## src/rtl/alu_serial_ctrl.sv

```systemverilog
// alu_serial_ctrl: bit-serial controller for an external 1-bit ALU slice.
// Operands are latched on an accepted start and walked through the slice
// LSB first, one bit per clock. SLT adds one fix-up cycle that folds the
// sign and overflow into bit 0.
// Optional feature: define ALU_SERIAL_ZERO_FLAG_EN to register a zero flag
// (final result == 0) that updates together with done; otherwise zero is 0.
// Handshake: start is sampled only in IDLE; busy is high while the word is
// being processed; done pulses for one cycle with result/flags valid, and
// result/flags hold until the next accepted start. Other starts are dropped.
module alu_serial_ctrl #(
  parameter int WIDTH = 32
) (
  input  logic             clk,
  input  logic             rst_n,
  input  logic             start,
  input  logic [WIDTH-1:0] a,
  input  logic [WIDTH-1:0] b,
  input  logic             ainvert,
  input  logic             bnegate,
  input  logic [2:0]       op,
  output logic             busy,
  output logic             done,
  output logic [WIDTH-1:0] result,
  output logic             overflow,
  output logic             zero,
  output logic             err,
  output logic             s_a,
  output logic             s_b,
  output logic             s_cin,
  output logic             s_ainvert,
  output logic             s_bnegate,
  output logic             s_less,
  output logic [2:0]       s_op,
  input  logic             s_result,
  input  logic             s_cout,
  output logic [1:0]       dbg_state
);

  typedef enum logic [1:0] {
    IDLE    = 2'd0,
    RUN     = 2'd1,
    SLT_FIX = 2'd2,
    FIN     = 2'd3
  } state_t;

  localparam int IW = $clog2(WIDTH);
  localparam logic [IW-1:0] LAST_BIT = IW'(WIDTH - 1);

  localparam logic [2:0] OP_AND = 3'b000;
  localparam logic [2:0] OP_OR  = 3'b001;
  localparam logic [2:0] OP_ADD = 3'b010;
  localparam logic [2:0] OP_XOR = 3'b011;
  localparam logic [2:0] OP_SLT = 3'b111;

  state_t           state_q, state_d;
  logic [WIDTH-1:0] a_q, a_d, b_q, b_d, result_q, result_d;
  logic [2:0]       op_q, op_d;
  logic             ainv_q, ainv_d, bneg_q, bneg_d;
  logic             carry_q, carry_d;
  logic [IW-1:0]    i_q, i_d;
  logic             busy_q, busy_d, done_q, done_d;
  logic             ovf_q, ovf_d, err_q, err_d;
  logic             accept, op_ok, op_arith;

  assign accept   = (state_q == IDLE) && start;
  assign op_ok    = (op == OP_AND) || (op == OP_OR) || (op == OP_ADD) ||
                    (op == OP_XOR) || (op == OP_SLT);
  assign op_arith = (op_q == OP_ADD) || (op_q == OP_SLT);

  // Next-state and datapath update for the serial walk.
  always_comb begin
    state_d  = state_q;
    a_d      = a_q;
    b_d      = b_q;
    op_d     = op_q;
    ainv_d   = ainv_q;
    bneg_d   = bneg_q;
    carry_d  = carry_q;
    i_d      = i_q;
    result_d = result_q;
    ovf_d    = ovf_q;
    err_d    = err_q;
    case (state_q)
      IDLE: begin
        if (start) begin
          a_d      = a;
          b_d      = b;
          op_d     = op;
          ainv_d   = ainvert;
          bneg_d   = bnegate;
          carry_d  = bnegate;
          i_d      = '0;
          result_d = '0;
          ovf_d    = 1'b0;
          err_d    = 1'b0;
          if (op_ok) begin
            state_d = RUN;
          end else begin
            err_d   = 1'b1;
            state_d = FIN;
          end
        end
      end
      RUN: begin
        result_d[i_q] = s_result;
        carry_d       = s_cout;
        i_d           = i_q + IW'(1);
        if (i_q == LAST_BIT) begin
          // carry_q is the carry into the MSB at this point.
          ovf_d   = op_arith ? (carry_q ^ s_cout) : 1'b0;
          state_d = (op_q == OP_SLT) ? SLT_FIX : FIN;
        end
      end
      SLT_FIX: begin
        result_d = {{(WIDTH-1){1'b0}}, result_q[WIDTH-1] ^ ovf_q};
        state_d  = FIN;
      end
      FIN: begin
        state_d = IDLE;
      end
      default: begin
        state_d = IDLE;
      end
    endcase
    busy_d = (state_d == RUN) || (state_d == SLT_FIX);
    done_d = (state_d == FIN);
  end

  // State and output registers, synchronous active-low reset.
  always_ff @(posedge clk) begin
    if (!rst_n) begin
      state_q  <= IDLE;
      a_q      <= '0;
      b_q      <= '0;
      op_q     <= 3'b000;
      ainv_q   <= 1'b0;
      bneg_q   <= 1'b0;
      carry_q  <= 1'b0;
      i_q      <= '0;
      result_q <= '0;
      ovf_q    <= 1'b0;
      err_q    <= 1'b0;
      busy_q   <= 1'b0;
      done_q   <= 1'b0;
    end else begin
      state_q  <= state_d;
      a_q      <= a_d;
      b_q      <= b_d;
      op_q     <= op_d;
      ainv_q   <= ainv_d;
      bneg_q   <= bneg_d;
      carry_q  <= carry_d;
      i_q      <= i_d;
      result_q <= result_d;
      ovf_q    <= ovf_d;
      err_q    <= err_d;
      busy_q   <= busy_d;
      done_q   <= done_d;
    end
  end

`ifdef ALU_SERIAL_ZERO_FLAG_EN
  logic zero_q, zero_d;

  // Zero flag follows the final result on the edge that raises done.
  always_comb begin
    zero_d = zero_q;
    if (state_d == FIN) begin
      zero_d = (result_d == '0);
    end else if (accept) begin
      zero_d = 1'b0;
    end
  end

  // Zero flag register.
  always_ff @(posedge clk) begin
    if (!rst_n) begin
      zero_q <= 1'b0;
    end else begin
      zero_q <= zero_d;
    end
  end

  assign zero = zero_q;
`else
  assign zero = 1'b0;
`endif

  // Slice drive: active only while walking bits, otherwise all zero.
  always_comb begin
    s_a       = 1'b0;
    s_b       = 1'b0;
    s_cin     = 1'b0;
    s_ainvert = 1'b0;
    s_bnegate = 1'b0;
    s_less    = 1'b0;
    s_op      = 3'b000;
    if (state_q == RUN) begin
      s_a       = a_q[i_q];
      s_b       = b_q[i_q];
      s_cin     = carry_q;
      s_ainvert = ainv_q;
      s_bnegate = bneg_q;
      s_op      = (op_q == OP_SLT) ? OP_ADD : op_q;
    end
  end

  assign busy      = busy_q;
  assign done      = done_q;
  assign result    = result_q;
  assign overflow  = ovf_q;
  assign err       = err_q;
  assign dbg_state = state_q;

endmodule
```

## config.mk

```make
export PLATFORM = asap7
export DESIGN_NAME = alu_serial_ctrl
export DESIGN_NICKNAME = d
export VERILOG_FILES = /design/src/rtl/alu_serial_ctrl.sv
export SDC_FILE = /design/constraint.sdc
export NUM_CORES = 1
export LEC_CHECK = 0
export ABC_CLOCK_PERIOD_IN_PS = 820
export BUFFER_PORTS_ARGS = -buffer_cell BUFx3_ASAP7_75t_R
export CORE_MARGIN = 2
export CORE_UTILIZATION = 40
export CORNER = TC
export CTS_CLUSTER_DIAMETER = 15
export DETAILED_ROUTE_END_ITERATION = 6
export HOLD_SLACK_MARGIN = 6.0
export PLACE_DENSITY = 0.69
export SLEW_MARGIN = 5
export SYNTH_ARGS = -nofsm -noshare
export SYNTH_HDL_FRONTEND = slang
export SYNTH_SLANG_ARGS = --single-unit
```

## constraint.sdc

```tcl
# times in ps, capacitances in fF
create_clock -name clk -period 820 [get_ports clk]
set_clock_uncertainty 5 [all_clocks]
set_input_delay 164 -clock clk [delete_from_list [all_inputs] [get_ports clk]]
set_output_delay 164 -clock clk [all_outputs]
set_load 5 [all_outputs]
```

== Yosys cells after proc, flatten, opt, wreduce, memory -nomap -nowiden ==
Index checks and enable logic that the tools add are counted.

* Register bits: 113
* Latch bits: 0
* RAM bits: 0
* Memory bits (read-only): 0
* Input port bits: 74
* Output and inout port bits: 48
* Word-level logic and storage cells: 78
* Memories kept: 0

* Add/subtract/negate cells: 1
* $mul: 0
* Div/mod/pow operators: 0
* $lt $le $gt $ge: 2
* Equal/unequal tests: 15
* Shifts and indexed selects: 0
* Multiplexer cells: 30
* Bitwise logic cells: 2
* Reductions and logical operators: 15

{| class="wikitable"
|+ Operator list
! operator !! number
|-
| $pmux 32 s3 || 1
|-
| $bwmux 32 || 1
|-
| $mux 32 || 1
|-
| $mux 1 || 14
|-
| $bmux 1 s5 || 2
|-
| $pmux 5 s2 || 1
|-
| $eq 3x2->1 const B || 3
|-
| $eq 2x2->1 const B || 4
|-
| $pmux 2 s4 || 1
|-
| $eq 3x3->1 const B || 2
|-
| $logic_or 1x1->1 || 6
|-
| $lt 5x6->1 const B || 1
|-
| $mux 2 || 3
|-
| $mux 3 || 2
|-
| $reduce_and 2->1 || 3
|-
| $add 5x1->5 const B || 1
|-
| $demux 1 s5 || 1
|-
| $eq 5x5->1 const B || 1
|-
| $ge 5x1->1 const B || 1
|-
| $mux 5 || 1
|-
| $eq 2x1->1 const B || 2
|-
| $ne 2x2->1 const B || 2
|-
| $pmux 1 s2 || 2
|-
| $eq 3x1->1 const B || 1
|-
| other kinds (7) || 8
|}

== Depth between registers and ports, before layout ==
* Depth after elaboration: 10
* Mapped depth: 8
* Mapped depth without buffers: 5

== Worst setup path before layout ==
No wires, ideal clock.

* Kind: register -> output
* Start: register i_q[3]
* End: output s_a
* Arrival time: 235.2 ps
* Required time: 651.0 ps
* Path slack: 415.8 ps
* Cell stages (with the launch flop): 8
* Path buffers: 2
* Cell sequence: DFFHQNx1 > BUFx6f > INVx1 > AND3x1 > BUFx2 > OA21x2 > OR4x1 > OA31x2

* Word-level cells in the longest chain between the ends: 3

{| class="wikitable"
|+ Ends and longest elaborated chain
! element !! line !! RTL
|-
| from (decl) || 60 || <nowiki>logic [IW-1:0] i_q, i_d;</nowiki>
|-
| from (signal assigned) || 153 || <nowiki>i_q <= i_d;</nowiki>
|-
| $bmux 1 s5 || 199 || <nowiki>s_a = a_q[i_q];</nowiki>
|-
| $mux 1 (implied by the code) || 199 ||
|-
| $mux 1 || 198 || <nowiki>if (state_q == RUN) begin</nowiki>
|-
| to (decl) || 27 || <nowiki>output logic s_a,</nowiki>
|}

Every way passes these cells. The select of a mux whose other input is x is not followed.

== Final worst setup path ==
* Start: register i_q[1]
* End: output s_a

The elaborated chain is that of the path after synthesis.

==> results by group <==
Outcome
  – Status: complete, no violations

GRT
  – Total gr overflow: 0
  – Largest net degree at the start of global routing: 89
  – Vias in the first global route: 5617
  – Gr usage total: about 6.7%
  – First-pass GRT wire length: 2960 um

Critical path
  – Crit path max-delay cell type: DFFHQNx2
  – Max FO, Critical Path: 55
  – Crit-path cells: BUFx3 -> NAND2x1 -> OA211x2 -> OA21x2 -> OR4x1 -> OA31x2 -> BUFx3
  – CP endpoint kind: output port
  – Slowest stage delay, CP: ~150 ps
  – Launch point of the worst path: i_q[1]
  – Reg2reg start: dbg_state[1]
  – Worst path arrival time: about 480 ps
  – WP data required: around 650 ps
  – Dominant cell type by count on the critical path: BUFx3
  – Critical Path Start Type: flip-flop
  – WS Path Type: reg -> out

Clock tree
  – Clock slew at reported path FFs: 15 ps
  – Setup Fix Bufs, Post-CTS: 0
  – H-tree Lvls: 4
  – Clock sinks: ~110
  – TritonCTS clock tree: done
  – Post-CTS Hold Fix Bufs: 0
  – CTS Buffer Depth: 2
  – Root Driver: BUFx4
  – Post_cts resized: 0
  – Num CTS Buffers: 17
  – Clock Latency Late Sink: approximately 84 ps

Layout
  – Fillers: 1090
  – Core Util, Final: 48.0%
  – Multi-input logic area: 43.6 sq um
  – Share of post-route cells with drive strength above 1: between 40% and 50%
  – Reg area: 33.0 sq um
  – Diode count: 0
  – Fin nets: 851
  – Area Overhead vs Synth: 16.5%

Power
  – Internal Power: 0.352 mW
  – Power per standard cell area: about 4700 mW/mm^2
  – Share of total power in sequential cells: 40.1%
  – Static leakage: around 95 nW
  – Sw Ratio: 25.2%
  – Clock power share: between 40% and 50%
  – Max VDD drop: 1.44 mV
  – Gate power share: 17.4%
  – Psw: approximately 0.12 mW

Timing
  – Rel. slew slack: about 15%
  – # setup viols final: 0
  – Final hold violation count: 0
  – Final worst path period share: 79.1%
  – Worst-Margin Slew: 271 ps
  – Post-route setup slack: 171 ps
  – Minimum clock period: 649 ps
  – Final max-slew violation count: 0
  – Unrepaired setup endpoints after global routing: false
  – Final hold slack: 61.3 ps
  – Setup TNS Final: 0 ps
  – Max Freq: 1540 MHz

Place
  – RD Place Congestion: 0.551
  – Dpl ws: 265 ps
  – IO Port Bufs: around 120
  – DP HPWL: approximately 1400 um

Logic synthesis
  – Top FF cell, synth: DFFHQNx1
  – Cells after Synth: 690
  – Asr flop ratio synth: 0%
  – Avg Inst Size Synth: 0.124 sq um
  – Sequential fraction of the synthesis area: 38.5%
  – Synth Register Bits: about 110
  – Syn. warnings: 1
  – Synthesized area: 85.6 sq um
  – Unique masters post-synth: 32

Routing
  – Post-DR wirelength/cell: 2.12 um
  – Vias per std cell: 6.75
  – DRT Pass-1 Iters: 4
  – Antenna viol nets, final: 0
  – DRC: 0
  – Vias after detailed routing: 6052
  – DRT Wirelength: 1900 um
  – Number of DRC markers in iteration 0: 188

Floorplanning
  – Top Ports: 122
  – Die H: 18.6 um
  – # rows: 53
  – DIE AREA: 347 sq um
  – Die X-Extent: 18.6 um
  – Core footprint: slightly above 200 sq um
  – Initial Util: 41.2%

Min path
  – Worst hold path class: reg -> reg
  – HP Start: result[29]

Flow run
  – Max-cap violations: 0
==> kinds of logic after synthesis <==
logic type	count (synthesis)	share of synthesized area, %
AO/OA/AOI/OAI	240	30.2
XOR/XNOR	3	0.562
buffers and inverters	138	10.5
flip-flops	113	38.5
other	1	0.0511
AND/OR/NAND/NOR	195	20.2
==> power by group through the flow <==
stage                     clock (mW)  combinational, mW  sequential (mW)
after floorplan                    0             0.0724            0.190
after global placement             0             0.0815            0.194
after detailed placement           0             0.0817            0.194
after CTS                      0.201             0.0820            0.189
after global routing           0.207             0.0860            0.190
final                          0.200             0.0819            0.189
==> cell type report <==
cell class                 count  area share, %
multi-input combinational    438           43.7
sequential                   113           33.1
timing repair buffer         125           11.0
clock buffer                  26           5.03
inverter                      80           3.58
tap                          106           3.10
clock inverter                 6          0.468
tie                            2         0.0878
==> worst paths after layout <==
path | cells past startpoint | slack, ps | endpoint
hold / removal | 2 | 61 | result[29]
setup / recovery | 7 | 171 | s_a
hold reg to reg | 2 | 61 | result[29]
setup reg to reg | 4 | 419 | a_q[11]
==> synthesized netlist by cell type (2+ instances only) <==
cell type	number	area (sq um)
AND3x1	22	1.92
DFFHQNx1	113	33.0
OA211x2	93	10.8
XNOR2x2	2	0.321
AO221x1	2	0.292
AND2x2	23	2.01
BUFx2	34	2.48
AO21x1	72	6.30
NOR2x1	14	1.22
AO32x1	5	0.583
OR4x1	3	0.306
OR3x1	3	0.262
BUFx3	12	1.05
OA21x2	29	2.96
INVx2	2	0.117
OA31x2	2	0.437
AOI21x1	33	3.85
BUFx6f	8	1.17
OR2x2	36	3.15
BUFx12f	2	0.525
BUFx4f	2	0.233
INVx1	77	3.37
OAI21x1	2	0.233
NAND2x1	91	7.96
==> metrics by stage <==
step / power [mW] / instances / cell area (sq um)
finish: 0.471 / 896 / 99.7
global route: 0.483 / 896 / 99.7
CTS: 0.472 / 896 / 99.7
detailed placement: 0.275 / 864 / 94.2
global placement: 0.275 / 864 / 94.2
floorplan: 0.263 / 691 / 85.6
==> routing by layer <==
metal / up-vias / routed length (um) / GRT usage [%]
M7: - / 0 / 0
M3: 294 / 829 / 12.0
M6: 0 / 0 / 0
M2: 3171 / 791 / 15.0
M4: 89 / 183 / 3.44
M1: 2498 / - / -
M5: 0 / 97 / 2.53
==> registers in the layout, summed over array words and instances (netlist names) <==
name / count
b_q: 32
carry_q: 1
op_q: 3
done: 1
bneg_q: 1
ainv_q: 1
overflow: 1
result: 32
busy: 1
a_q: 32
err: 1
dbg_state: 2
i_q: 5
==> layout by cell type (no fill, tap or decap), drive strengths merged <==
cell	n
AO32	5
AO21	72
OA21	29
INV	86
AO221	2
AOI211	1
OAI22	1
OR3	3
OR2	36
OR4	3
OA211	93
AND2	24
NAND2	91
OAI21	2
XNOR2	2
XOR2	1
BUF	151
AOI21	33
OA31	2
DFFHQN	113
NOR3	1
NOR2	14
TIELO	2
AND3	23
==> critical path: cells and delay by family, from the launching register on <==
kind                   cells  cell delay (ps)
flip-flops                 1              152
buffers and inverters      2               89
AO/OA/AOI/OAI              3               87
AND/OR/NAND/NOR            2               51
Note: power is estimated with default switching activity, not from simulation.
